File: src/rtl/proc_pkg.sv
// Shared types for the store write buffer: default widths, FSM states
// and the buffered-store record.
package proc_pkg;

    localparam int DEF_DEPTH  = 4;
    localparam int DEF_ADDR_W = 8;
    localparam int DEF_DATA_W = 32;

    typedef enum logic [1:0] {
        RUN,
        FENCE,
        DONE
    } wb_state_t;

    typedef struct packed {
        logic                  valid;
        logic [DEF_ADDR_W-1:0] addr;
        logic [DEF_DATA_W-1:0] data;
    } store_entry_t;

endpackage

File: src/rtl/wb_match.sv
// Youngest-match search over buffered stores, scanning backward from
// wr_ptr-1 so the most recent store to an address wins.
module wb_match #(
    parameter int DEPTH  = 4,
    parameter int ADDR_W = 8
) (
    input  logic [DEPTH-1:0]             valid,
    input  logic [DEPTH-1:0][ADDR_W-1:0] addrs,
    input  logic [$clog2(DEPTH)-1:0]     wr_ptr,
    input  logic [ADDR_W-1:0]            ld_addr,
    output logic                         hit,
    output logic [$clog2(DEPTH)-1:0]     index
);

    localparam int PTR_W = $clog2(DEPTH);

    logic [PTR_W-1:0] idx;

    // Oldest slot first; a later (younger) match overrides an earlier one.
    always_comb begin
        hit   = 1'b0;
        index = '0;
        idx   = '0;
        for (int i = DEPTH; i >= 1; i--) begin
            idx = wr_ptr - PTR_W'(i);
            if (valid[idx] && addrs[idx] == ld_addr) begin
                hit   = 1'b1;
                index = idx;
            end
        end
    end

endmodule

File: src/rtl/store_write_buffer.sv
// In-order store write buffer between MEM and data memory with fence drain.
// Define FORWARDING_EN to forward buffered data to loads instead of stalling.
module store_write_buffer
    import proc_pkg::*;
#(
    parameter int DEPTH  = DEF_DEPTH,
    parameter int ADDR_W = DEF_ADDR_W,
    parameter int DATA_W = DEF_DATA_W
) (
    input  logic                     clk,
    input  logic                     rst,
    input  logic                     st_valid,
    input  logic [ADDR_W-1:0]        st_addr,
    input  logic [DATA_W-1:0]        st_data,
    output logic                     st_ready,
    input  logic                     ld_valid,
    input  logic [ADDR_W-1:0]        ld_addr,
    output logic                     ld_hit,
    output logic [DATA_W-1:0]        ld_data,
    output logic                     ld_stall,
    input  logic                     mem_busy,
    output logic                     mem_we,
    output logic [ADDR_W-1:0]        mem_addr,
    output logic [DATA_W-1:0]        mem_wdata,
    input  logic                     fence_req,
    output logic                     fence_done,
    output logic [$clog2(DEPTH):0]   count
);

    localparam int PTR_W = $clog2(DEPTH);
    localparam int CNT_W = PTR_W + 1;

    logic [DEPTH-1:0]             valid_q;
    logic [DEPTH-1:0][ADDR_W-1:0] addr_q;
    logic [DEPTH-1:0][DATA_W-1:0] data_q;
    logic [PTR_W-1:0]             wr_ptr;
    logic [PTR_W-1:0]             rd_ptr;
    logic [CNT_W-1:0]             count_q;
    wb_state_t                    state;
    wb_state_t                    state_next;
    logic                         fence_hold;
    logic                         push;
    logic                         pop;
    logic                         match_hit;
    logic [PTR_W-1:0]             match_idx;

    assign push      = st_valid && st_ready;
    assign pop       = mem_we;
    assign mem_we    = (count_q != '0) && !mem_busy;
    assign mem_addr  = addr_q[rd_ptr];
    assign mem_wdata = data_q[rd_ptr];
    assign count     = count_q;

    always_comb begin
        state_next = state;
        st_ready   = 1'b0;
        fence_done = 1'b0;
        unique case (state)
            RUN: begin
                st_ready = count_q < CNT_W'(DEPTH);
                if (fence_req && !fence_hold)
                    state_next = FENCE;
            end
            FENCE: begin
                if (count_q == '0)
                    state_next = DONE;
            end
            DONE: begin
                fence_done = 1'b1;
                state_next = RUN;
            end
            default: state_next = RUN;
        endcase
    end

    always_ff @(posedge clk) begin
        if (rst) begin
            state      <= RUN;
            fence_hold <= 1'b0;
            valid_q    <= '0;
            wr_ptr     <= '0;
            rd_ptr     <= '0;
            count_q    <= '0;
        end else begin
            state <= state_next;
            // A level fence_req must drop before it can start another fence.
            if (!fence_req)
                fence_hold <= 1'b0;
            else if (state == DONE)
                fence_hold <= 1'b1;
            if (pop) begin
                valid_q[rd_ptr] <= 1'b0;
                rd_ptr          <= rd_ptr + PTR_W'(1);
            end
            if (push) begin
                valid_q[wr_ptr] <= 1'b1;
                wr_ptr          <= wr_ptr + PTR_W'(1);
            end
            unique case ({push, pop})
                2'b10:   count_q <= count_q + CNT_W'(1);
                2'b01:   count_q <= count_q - CNT_W'(1);
                default: count_q <= count_q;
            endcase
        end
    end

    always_ff @(posedge clk) begin
        if (push) begin
            addr_q[wr_ptr] <= st_addr;
            data_q[wr_ptr] <= st_data;
        end
    end

    wb_match #(
        .DEPTH  (DEPTH),
        .ADDR_W (ADDR_W)
    ) u_match (
        .valid   (valid_q),
        .addrs   (addr_q),
        .wr_ptr  (wr_ptr),
        .ld_addr (ld_addr),
        .hit     (match_hit),
        .index   (match_idx)
    );

`ifdef FORWARDING_EN
    assign ld_hit   = ld_valid && match_hit;
    assign ld_data  = ld_hit ? data_q[match_idx] : '0;
    assign ld_stall = 1'b0;
`else
    logic unused_idx;
    assign unused_idx = ^match_idx;
    assign ld_hit     = 1'b0;
    assign ld_data    = '0;
    assign ld_stall   = ld_valid && match_hit;
`endif

endmodule

File: config.mk
export PLATFORM = asap7
export DESIGN_NAME = store_write_buffer
export DESIGN_NICKNAME = d
export VERILOG_FILES = /design/src/rtl/proc_pkg.sv /design/src/rtl/wb_match.sv /design/src/rtl/store_write_buffer.sv
export SDC_FILE = /design/constraint.sdc
export NUM_CORES = 1
export LEC_CHECK = 0
export ABC_AREA = 1
export BUFFER_PORTS_ARGS = -buffer_cell BUFx2_ASAP7_75t_R
export CELL_PAD_IN_SITES_DETAIL_PLACEMENT = 1
export CELL_PAD_IN_SITES_GLOBAL_PLACEMENT = 2
export CORE_AREA = 1.5 1.5 21.3 21.5
export CORNER = TC
export CTS_BUF_LIST = BUFx16f_ASAP7_75t_R
export CTS_CLUSTER_SIZE = 28
export DETAILED_ROUTE_END_ITERATION = 16
export DIE_AREA = 0 0 22.8 23
export MAX_ROUTING_LAYER = M5
export PLACE_DENSITY_LB_ADDON = 0.12
export SKIP_CTS_REPAIR_TIMING = 1
export SYNTH_ARGS = -nofsm -noshare
export SYNTH_HDL_FRONTEND = slang
export SYNTH_SLANG_ARGS = --single-unit
File: constraint.sdc
# times in ps, capacitances in fF
create_clock -name clk -period 400 [get_ports clk]
set_input_delay 100 -clock clk [delete_from_list [all_inputs] [get_ports clk]]
set_output_delay 100 -clock clk [all_outputs]
set_load 0.5 [all_outputs]
### After elaboration in Yosys (flattened, before gate mapping)

Cells that the tools add are included.

| cells by class | value |
|---|---|
| add/sub/neg operators | 7 |
| order comparisons | 8 |
| eq/ne operators | 10 |
| muxes and demuxes | 43 |
| bitwise logic cells | 4 |
| reduce and logical (&&, ||, !) cells | 18 |

Operators by type and width:

| kind | count |
|---|---|
| $bwmux W128 | 1 |
| $bmux W8 S2 | 5 |
| $bmux W32 S2 | 1 |
| $demux W32 S2 | 1 |
| $mux W32 | 2 |
| $mux W8 | 6 |
| $bwmux W32 | 1 |
| $eq A8 B8 Y1 | 4 |
| $demux W8 S2 | 1 |
| $lt A2 B3 Y1 const B | 5 |
| $mux W1 | 12 |
| $mux W4 | 3 |
| $logic_and A1 B1 Y1 | 10 |
| $bmux W1 S2 | 4 |
| $pmux W3 S2 | 1 |
| $add A2 B1 Y2 const B | 2 |
| $and A4 B4 Y4 | 1 |
| $demux W1 S2 | 2 |
| $eq A2 B1 Y1 const B | 2 |
| $eq A2 B2 Y1 const B | 2 |
| $ge A2 B1 Y1 const B | 2 |
| $mux W2 | 2 |
| $ne A2 B2 Y1 const B | 2 |
| $not A4 Y4 | 1 |
| 15 further kinds | 17 |

| word-level totals | value |
|---|---|
| register bits | 174 |
| input port bits | 54 |
| output and inout port bits | 80 |
| logic and storage cells | 104 |

### Longest topological paths before layout

Gate-level depths: netlist of run 1.

| logic depth | value |
|---|---|
| depth in word-level cells | 10 |
| depth in mapped cells | 13 |

### Hierarchy

Synthesis of run 1 repeated with hierarchy kept, for this count alone.

| unflattened totals | value |
|---|---|
| cells, all modules | 1406 |
| area, all modules | 158.353 um2 |

Modules (own cells, without submodules):

| module | times used | cells each | area each (um2) |
|---|---|---|---|
| store_write_buffer | 1 | 985 | 117.019 |
| wb_match | 1 | 421 | 41.334 |

### Worst setup path after synthesis of run 1

Ideal clock, no wire load.

| path | value |
|---|---|
| path type | register to output |
| start point | reg wr_ptr[0] |
| end point | out ld_stall |
| data arrival time | 266.8 ps |
| data required time | 300.0 ps |
| setup slack | 33.2 ps |
| stages on the path, launching flop included | 13 |
| path buffers | 3 |
| cells stage by stage | DFFHQNx1 > BUFx6f > BUFx6f > BUFx4f > NAND2x1 > OAI21x1 > NAND2x1 > NAND2x1 > XOR2x2 > OAI21x1 > NOR3x1 > NOR2x1 > AOI21x1 |

| between the ends | value |
|---|---|
| longest elaborated chain between the ends | 9 |
| elaborated cells on any way between the ends | 32 |

Ends and longest elaborated chain:

| what | RTL line | RTL |
|---|---|---|
| start: declaration | store_write_buffer.sv:36 | `logic [PTR_W-1:0] wr_ptr;` |
| start signal: assignment | store_write_buffer.sv:97 | `wr_ptr <= wr_ptr + PTR_W'(1);` |
| $sub A2 B2 Y2 / $bmux W8 S2 (equally long branches) | wb_match.sv:25, wb_match.sv:26 |  |
| $bmux W8 S2 / $mux W8 (equally long branches) | wb_match.sv:26 | `if (valid[idx] && addrs[idx] == ld_addr) begin` |
| $mux W8 (not written as such) / $eq A8 B8 Y1 (equally long branches) | wb_match.sv:26 |  |
| $eq A8 B8 Y1 / $logic_and A1 B1 Y1 (equally long branches) | wb_match.sv:26 |  |
| $logic_and A1 B1 Y1 / $mux W1 (equally long branches) | wb_match.sv:26 |  |
| $mux W1 (2 in a row) | wb_match.sv:26 |  |
| $mux W1 * | wb_match.sv:26 |  |
| $logic_and A1 B1 Y1 * | store_write_buffer.sv:135 | `assign ld_stall = ld_valid && match_hit;` |
| end: declaration | store_write_buffer.sv:20 | `output logic ld_stall,` |

Mark *: on every way between the ends. The rest lies on a longest branch, timed or not. The select of a mux whose other input is x is not followed.

### Worst setup path after layout of run 1

Same ends and word-level chain as after synthesis.

==> flow_summary.yaml, run 1 <==
status:
  status: "finished, violations left"
  violations: "negative setup slack"
setup_path:
  r2r_start: "wr_ptr[0]"
  endpoint_kind: "output pin"
  cp_max_fo: 18
  cp-start-kind: "flop"
  slowest_delay_ps: 69
  crit_required_ps: 300
  critical_path_class: "reg2out"
  worstReg2RegEnd: "data_q[53]"
  crit_chain: "BUFx6f -> INVx6 -> BUFx12f -> NAND2x1 -> AND3x1 -> NOR2x1 -> XOR2x2 -> NAND2x1 -> NOR3x1 -> NOR2x1 -> AOI21x1 -> BUFx2"
  cp.arrival_ps: 378
  cp.buffers_inverters: 4
  critPathSlowestCell: "DFFHQNx3"
  rr_worst_depth: 9
  rrSetupSlack_ps: 68
  cpLargestDelayFamily: "simple AND/OR/NAND/NOR gates"
sta:
  slew_viol_final: 0
  hold_viol_final: 0
  finalWorstSetupSlack_ps: -78.0
  finalHoldWorstSlack_ps: 54.9
  clock-skew-final_ps: 6.06
  finalCriticalPeriod_ps: 478
  finalSetupViolCount: 1
  worst_pin_slew_ps: 149
  rsz0062_at_grt: "yes"
  fin_crit_sh: 1.19
  fmax_ghz: 2.09
  relSlewSlack: 0.533
global_route:
  grt-busiest-layer: "M2"
  grt_overflow: 0
  grt_util_m2: 0.173
  grt_usage: 0.0957
  m3_usage: 0.140
  use_m4: 0.0175
  grt_pass1_wl_um: 4980
  grt_pass1_vias: 9565
  grt_max_degree: 61
synth:
  ys_seq_area_frac: 0.348
  synth_area_um2: 146
  synth_cell_type_count: 30
  ys.flop_type: "DFFHQNx1"
  yosys.area.top_type_share: 0.348
  syn-instance-count: 1241
  yosys.area.top_type: "DFFHQNx1"
  yosys-top-cells-area: "DFFHQNx1, NOR2x1, AO21x1, NAND2x1, INVx1"
  async_reset_ff_frac: 0
  ys_warn_count: 1
  ys_ff_latch: 174
  avgSynthCellArea_um2: 0.118
drt:
  wl_um: 3300
  firstDrtPassIters: 4
  drt_iter0_markers: 197
  route.detailed.drc: 0
  routedWlPerCell_um: 2.20
  vias: 9916
  ant_nets: 0
  via_per_inst: 6.62
clock_network:
  path_clk_slew_ps: 13
  clk_latency_ps: 61
  cts_buffer_depth: 2
  root_buffer: "BUFx16f"
  cts_tree: "built"
  htreeDepth: 4
  cts_buffers: 17
  clock_sinks: 174
cells_and_area:
  design_area_um2: 166
  multi_input_area_um2: 79.6
  layout_commonest_cell: "NOR2x1"
  nFillCells: 2546
  final-seq-area_um2: 50.8
  nNetsFinal: 1393
  fin_cells: 1498
  antenna_cells: 0
  syn2layout_area_growth_pct: 13.6
  layout_common_cells: "NOR2x1, INVx1, DFFHQNx1"
  drive_above_1_share: 0.209
placement:
  post-place-ws_ps: -10.3
  place_hpwl_um: 2270
  gp_congestion: 0.581
  placed_area_um2: 154
  port_buffers: 100
  placed_cells: 1451
floorplan:
  die_y_um: 23
  core_um2: 390
  io_pins: 134
  initial_core_util: 0.375
  fp.dieArea_um2: 524
  die_x_um: 22.8
  rows: 73
job:
  maxCapViolations: 0
min_path:
  min_path_cells: 2
  hold_path.class: "in2reg"
  hold_end: "valid_q[3]"
  worstHoldStart: "rst"
power:
  irDropWorstVdd_v: 0.00511
  leakage_uw: 0.135
  power_density_nw_per_um2: 19100
[through the flow]
step / setup TNS [ps] / power (µW) / utilization
5_1_grt: -167 / 3310 / 0.426
3_5_place_dp: -10.3 / 2580 / 0.395
4_1_cts: -679 / 3100 / 0.411
2_1_floorplan: 0 / 2340 / -
3_3_place_gp: -8.98 / 2580 / 0.395
6_report: -78.0 / 3160 / 0.426
[cell type report]
| cell class | instances | area share |
|---|---|---|
| multi-input cells | 773 | 0.480 |
| flip-flops and latches | 174 | 0.306 |
| repair buffers | 156 | 0.0917 |
| inverters | 184 | 0.0492 |
| clock buffers | 17 | 0.0329 |
| well taps | 146 | 0.0257 |
| tie cells | 33 | 0.00870 |
| clock inverters | 15 | 0.00606 |
[sequential cells by signal, summed over array words and instances, names as in the netlist]
register    cells
fence_hold      1
addr_q         32
state           2
valid_q         4
rd_ptr          2
wr_ptr          2
count           3
data_q        128
[routing by layer]
metal  wire, µm  part of all wire  vias to the layer above
M1            -                 -                     4131
M2         1470              0.45                     5401
M3         1540              0.47                      278
M4          146             0.044                      106
M5          143             0.043                        0
M6            0                 0                        0
M7            0                 0                        -
[cells by family after synthesis]
kind of cell,synth area share
and+or+nand+nor,0.237
AOI/OAI and AO/OA,0.275
buffers and inverters,0.123
DFF,0.348
xor gates and xnor gates,0.0165
other,0.000300
[worst register-to-register path: cells and delay by family, from the launching register on]
| family | cells | stage delay [ps] |
|---|---|---|
| buffers and inverters | 5 | 132 |
| and+or+nand+nor | 3 | 93 |
| DFF | 1 | 75 |
| AOI/OAI and AO/OA | 1 | 26 |
[power breakdown]
group          internal [µW]  switching (µW)
combinational            730             696
sequential               983             236
clock                    301             218
[synthesized netlist by cell type (16+ instances only)]
cell,instances
AO22x1,40
DFFHQNx1,174
NOR2x1,246
OAI21x1,53
OA21x2,16
AO21x1,169
BUFx4f,17
AOI21x1,54
AO221x1,40
NAND2x1,92
INVx1,182
BUFx2,74
[worst max-delay path by stage]
stage	start	to	slack [ps]	cells after the start
final	wr_ptr[0]	ld_stall	-78	12
after global routing	wr_ptr[0]	ld_stall	-89	12
after CTS	wr_ptr[0]	ld_stall	-78	11
after detailed placement	wr_ptr[0]	ld_stall	-10	11
after global placement	wr_ptr[0]	ld_stall	-9	12
after floorplan	wr_ptr[0]	ld_stall	33	12
Note: power is estimated with default switching activity, not from simulation.
==> inputs of run 2 (changes only) <==
--- a/config.mk
+++ b/config.mk
@@ -9,12 +9,12 @@
 export BUFFER_PORTS_ARGS = -buffer_cell BUFx2_ASAP7_75t_R
 export CELL_PAD_IN_SITES_DETAIL_PLACEMENT = 1
 export CELL_PAD_IN_SITES_GLOBAL_PLACEMENT = 2
-export CORE_AREA = 1.5 1.5 21.3 21.5
+export CORE_AREA = 1.5 1.5 20.3 22.4
 export CORNER = TC
 export CTS_BUF_LIST = BUFx16f_ASAP7_75t_R
 export CTS_CLUSTER_SIZE = 28
 export DETAILED_ROUTE_END_ITERATION = 16
-export DIE_AREA = 0 0 22.8 23
+export DIE_AREA = 0 0 21.8 23.9
 export MAX_ROUTING_LAYER = M5
 export PLACE_DENSITY_LB_ADDON = 0.12
 export SKIP_CTS_REPAIR_TIMING = 1
==> run 2 against run 1 <==
  * The run still ends with negative setup slack unresolved
  * Via count is 1.6% lower
  * Clock-buffer cell count grew 3
  * Setup slack improved by 7.9 ps
  * Cell area grew 0.62%
  * Total power grew 1.5%
  * Fmax is 1.7% higher
  * Register-to-register slack improved by 5 ps
==> flow_summary.yaml, run 2 (same netlist as run 1, synthesis figures left out) <==
sta:
  clock-skew-final_ps: 5.71
  finalHoldWorstSlack_ps: 52.7
  rsz0062_at_grt: "yes"
  finalWorstSetupSlack_ps: -70.1
  slew_viol_final: 0
  fmax_ghz: 2.13
  finalSetupViolCount: 28
  fin_crit_sh: 1.18
  finalCriticalPeriod_ps: 470
  hold_viol_final: 0
  relSlewSlack: 0.565
  worst_pin_slew_ps: 139
  timing.setup.tns_ps: -241
setup_path:
  crit_start: "wr_ptr[0]"
  cp_max_fo: 6
  endpoint_kind: "output pin"
  cp.arrival_ps: 370
  rrSetupSlack_ps: 73
  r2r_start: "wr_ptr[0]"
  cp-endpoint: "ld_stall"
  worstReg2RegEnd: "addr_q[31]"
  cp-start-kind: "flop"
  crit_required_ps: 300
  critical_path_class: "reg2out"
  rr_worst_depth: 8
job:
  maxCapViolations: 0
power:
  finalPower_uw: 3210
  power.switching_uw: 1140
  pwr-share-clk: 0.177
  intPower_uw: 2080
  power_density_nw_per_um2: 19200
  switching_share: 0.353
  p_seq_frac: 0.376
  pwr-share-comb: 0.447
  leakage_uw: 0.140
  irDropWorstVdd_v: 0.00549
cells_and_area:
  nNetsFinal: 1400
  reg_top3: "data_q x128, addr_q x32, valid_q x4"
  design_area_um2: 167
  syn2layout_area_growth_pct: 14.4
  drive_above_1_share: 0.215
  antenna_cells: 0
  layout_commonest_cell: "NOR2x1"
  final_util: 0.434
  largest_reg_flops: 128
  layout_common_cells: "NOR2x1, INVx1, DFFHQNx1"
  top_register: "data_q"
placement:
  port_buffers: 100
  placed_area_um2: 154
  gp_congestion: 0.574
  place_hpwl_um: 2270
floorplan:
  io_pins: 134
  die_x_um: 21.8
  rows: 76
  initial_core_util: 0.380
  core_um2: 385
  die_y_um: 23.9
  fp.dieArea_um2: 521
clock_network:
  cts_buffers: 17
  path_clk_slew_ps: 12
  cts_tree: "built"
  cts_buffer_depth: 2
  clock_sinks: 174
  clk_latency_ps: 60
  htreeDepth: 4
  root_buffer: "BUFx16f"
drt:
  wl_um: 3200
  drt_iter0_markers: 159
  wl_m2_um: 1420
  via_per_inst: 6.46
  firstDrtPassIters: 4
  dr_wl_m4_um: 141
  routedWlPerCell_um: 2.12
  vias: 9758
  wl_m3_um: 1520
  ant_nets: 0
  route.detailed.drc: 0
status:
  status: "finished, violations left"
  violations: "negative setup slack"
global_route:
  grt_pass1_vias: 9495
  grt_pass1_wl_um: 4900
  grt_usage: 0.0955
  grt_max_degree: 59
  grt_overflow: 0
min_path:
  hold_path.class: "in2reg"
  min_path_cells: 2
==> run 2: how the worst min path moves through the flow <==
stage | startpoint | end
after floorplan | data_q[83] | data_q[83]
after global placement | data_q[109] | data_q[109]
after detailed placement | data_q[110] | data_q[110]
after CTS | rst | valid_q[3]
after global routing | rst | valid_q[3]
final | rst | valid_q[3]
==> run 2: worst max-delay path: stages, from the launching register on <==
cell and delay [ps]:
DFFHQNx3 84, BUFx6f 31, BUFx3 20, BUFx3 17
NAND2x1 12, AND3x1 28, NOR2x1 13, XOR2x2 34
NAND2x1 10, NOR3x1 15, NOR2x1 16, AOI21x1 12
BUFx2 18
==> run 2: area by class of cell <==
type	instances	area [µm²]
Clock buffer	20	6.42
Tie cell	33	1.44
Tap cell	152	4.43
Clock inverter	12	0.758
Timing Repair Buffer	164	16.4
Inverter	184	8.11
Fill cell	2535	218
Sequential cell	174	50.8
Multi-Input combinational cell	772	78.6
==> run 2: power by group through the flow <==
stage | Sequential (µW) | Combinational (µW) | Clock, µW
after floorplan | 1190 | 1150 | 0
after global placement | 1220 | 1350 | 0
after detailed placement | 1220 | 1360 | 0
after CTS | 1210 | 1370 | 576
after global routing | 1230 | 1530 | 594
final | 1210 | 1440 | 567
==> run 2: layer usage <==
| layer | track usage | part of all wire | vias to the layer above |
|---|---|---|---|
| M7 | - | 0 | - |
| M6 | - | 0 | 0 |
| M1 | - | - | 4144 |
| M3 | 0.148 | 0.47 | 255 |
| M2 | 0.165 | 0.44 | 5266 |
| M5 | 0.0231 | 0.038 | 0 |
| M4 | 0.0208 | 0.044 | 93 |
==> run 2: per-stage QoR <==
step | setup WS, ps | instances
floorplan | 33.2 | 1273
global placement | -15.7 | 1457
detailed placement | -16.9 | 1457
CTS | -82.4 | 1489
global route | -88.0 | 1511
finish | -70.1 | 1511
==> inputs of run 3 (changes only) <==
--- a/config.mk
+++ b/config.mk
@@ -9,12 +9,12 @@
 export BUFFER_PORTS_ARGS = -buffer_cell BUFx2_ASAP7_75t_R
 export CELL_PAD_IN_SITES_DETAIL_PLACEMENT = 1
 export CELL_PAD_IN_SITES_GLOBAL_PLACEMENT = 2
-export CORE_AREA = 1.5 1.5 20.3 22.4
+export CORE_AREA = 1 1 19.8 21.9
 export CORNER = TC
 export CTS_BUF_LIST = BUFx16f_ASAP7_75t_R
 export CTS_CLUSTER_SIZE = 28
 export DETAILED_ROUTE_END_ITERATION = 16
-export DIE_AREA = 0 0 21.8 23.9
+export DIE_AREA = 0 0 20.8 22.9
 export MAX_ROUTING_LAYER = M5
 export PLACE_DENSITY_LB_ADDON = 0.12
 export SKIP_CTS_REPAIR_TIMING = 1
==> run 3 against run 2 <==
  * The flow still finishes with violations (negative setup slack)
  * Combinational power decreased by 5%
  * Worst hold slack improved by 3.1 ps
  * Register-to-register slack improved by 9.7 ps
  * Global-route usage increased by 0.83 points
  * Cell count decreased by 0.73%
  * Largest cell class unchanged
  * Highest routed layer unchanged
  * Wire length decreased by 1.9%
  * Non-clock buffer count decreased by 13
  * Sequential power about the same
  * Critical endpoint unchanged
  * Sequential share of layout area increased by 0.82 points
  * Fmax decreased by 0.29%
==> flow_summary.yaml, run 3 (same netlist as run 1, synthesis figures left out) <==
status:
  status: "finished, violations left"
  violations: "negative setup slack"
global_route:
  grt_pass1_vias: 9538
  grt_overflow: 0
  grt_max_degree: 53
  grt_usage: 0.104
  grt_pass1_wl_um: 4860
drt:
  drt_iter0_markers: 193
  routedWlPerCell_um: 2.09
  ant_nets: 0
  route.detailed.drc: 0
  firstDrtPassIters: 4
  via_per_inst: 6.51
  wl_um: 3140
  vias: 9758
sta:
  fmax_ghz: 2.12
  hold_viol_final: 0
  rsz0062_at_grt: "yes"
  finalSetupViolCount: 1
  finalCriticalPeriod_ps: 471
  relSlewSlack: 0.620
  finalWorstSetupSlack_ps: -71.5
  worst_pin_slew_ps: 121
  timing.setup.tns_ps: -71.5
  clock-skew-final_ps: 5.40
  slew_viol_final: 0
  fin_crit_sh: 1.18
cells_and_area:
  layout_commonest_cell: "NOR2x1"
  antenna_cells: 0
  layout_common_cells: "NOR2x1, INVx1, DFFHQNx1"
  syn2layout_area_growth_pct: 11.4
  design_area_um2: 163
  largest_reg_flops: 128
  nNetsFinal: 1387
  fin_cells: 1500
  drive_above_1_share: 0.174
  top_register: "data_q"
  reg_top3: "data_q x128, addr_q x32, valid_q x4"
  nFillCells: 2550
clock_network:
  htreeDepth: 4
  clock_sinks: 174
  path_clk_slew_ps: 12
  cts_buffer_depth: 2
  clk_latency_ps: 60
  root_buffer: "BUFx16f"
  cts_tree: "built"
  cts_buffers: 17
setup_path:
  critical_path_class: "reg2out"
  critPathSlowestCell: "DFFHQNx3"
  crit_start: "wr_ptr[0]"
  slowest_delay_ps: 82
  cp.arrival_ps: 371
  r2r_start: "count[2]"
  worst_path_most_repeated_cell: "NOR2x1"
  crit_required_ps: 300
  cp_max_fo: 12
  cp-start-kind: "flop"
  endpoint_kind: "output pin"
  crit_chain: "BUFx6f -> XOR2x2 -> BUFx12f -> OAI21x1 -> AOI21x1 -> NOR2x1 -> NOR2x1 -> NAND2x1 -> NOR3x1 -> NOR2x1 -> AOI21x1 -> BUFx2"
power:
  leakage_uw: 0.130
  power_density_nw_per_um2: 19100
  irDropWorstVdd_v: 0.00448
placement:
  port_buffers: 100
  place_hpwl_um: 2190
  gp_congestion: 0.581
  placed_area_um2: 154
  placed_cells: 1459
floorplan:
  io_pins: 134
  fp.dieArea_um2: 476
  initial_core_util: 0.375
  core_um2: 390
  die_x_um: 20.8
  rows: 77
  die_y_um: 22.9
job:
  maxCapViolations: 0
min_path:
  worstHoldStart: "rst"
  hold_path.class: "in2reg"
run 3: cell count changes in the layout (fill, tap and decap cells not counted), moves of 2 or more:
cell / change
BUFx2: +35
BUFx16f: -2
AO22x1: +30
BUFx12f: -5
NAND2x1: +10
BUFx3: -39
AO22x2: -30
INVx1: +5
BUFx6f: -5
INVx2: -3
NAND2x2: -10
run 3: worst paths after layout:
path	to	slack, ps	depth (start not counted)
min	valid_q[3]	56	2
max	ld_stall	-71	12
max reg2reg	data_q[7]	82	6
min reg2reg	data_q[48]	72	2
run 3: metal layers:
| metal | GRT usage | up-vias | routed length, µm |
|---|---|---|---|
| M3 | 0.161 | 270 | 1510 |
| M7 | - | - | 0 |
| M2 | 0.182 | 5279 | 1390 |
| M1 | - | 4118 | - |
| M5 | 0.0224 | 0 | 90 |
| M6 | - | 0 | 0 |
| M4 | 0.0218 | 91 | 145 |
run 3: final cells by class:
| type | count | area (µm²) | area share |
|---|---|---|---|
| well taps | 154 | 4.49 | 0.0276 |
| repair buffers | 151 | 13.7 | 0.0843 |
| clock buffers | 18 | 5.77 | 0.0355 |
| tie cells | 33 | 1.44 | 0.00888 |
| clock inverters | 14 | 0.773 | 0.00475 |
| multi-input cells | 772 | 77.5 | 0.477 |
| inverters | 184 | 8.11 | 0.0499 |
| flip-flops and latches | 174 | 50.8 | 0.312 |
run 3: critical path: cells and delay by family, from the launching register on:
kind	cells	cell delay [ps]
AOI/OAI and AO/OA	3	41
xor gates and xnor gates	1	42
buffers and inverters	3	71
DFF	1	82
and+or+nand+nor	5	71
run 3: report_power, final:
group          internal (µW)  switching [µW]  leakage (µW)
registers                983             223        0.0399
logic                    692             674        0.0800
clock network            315             210       0.00985
run 3: metrics by stage:
step | util | power [µW] | setup WS [ps] | hold slack (ps)
2_1_floorplan | - | 2340 | 33.2 | 69.1
3_3_place_gp | 0.395 | 2570 | -9.46 | 71.6
3_5_place_dp | 0.395 | 2580 | -11.4 | 71.7
4_1_cts | 0.412 | 3110 | -78.3 | 52.4
5_1_grt | 0.417 | 3240 | -88.7 | 51.6
6_report | 0.417 | 3100 | -71.5 | 55.9
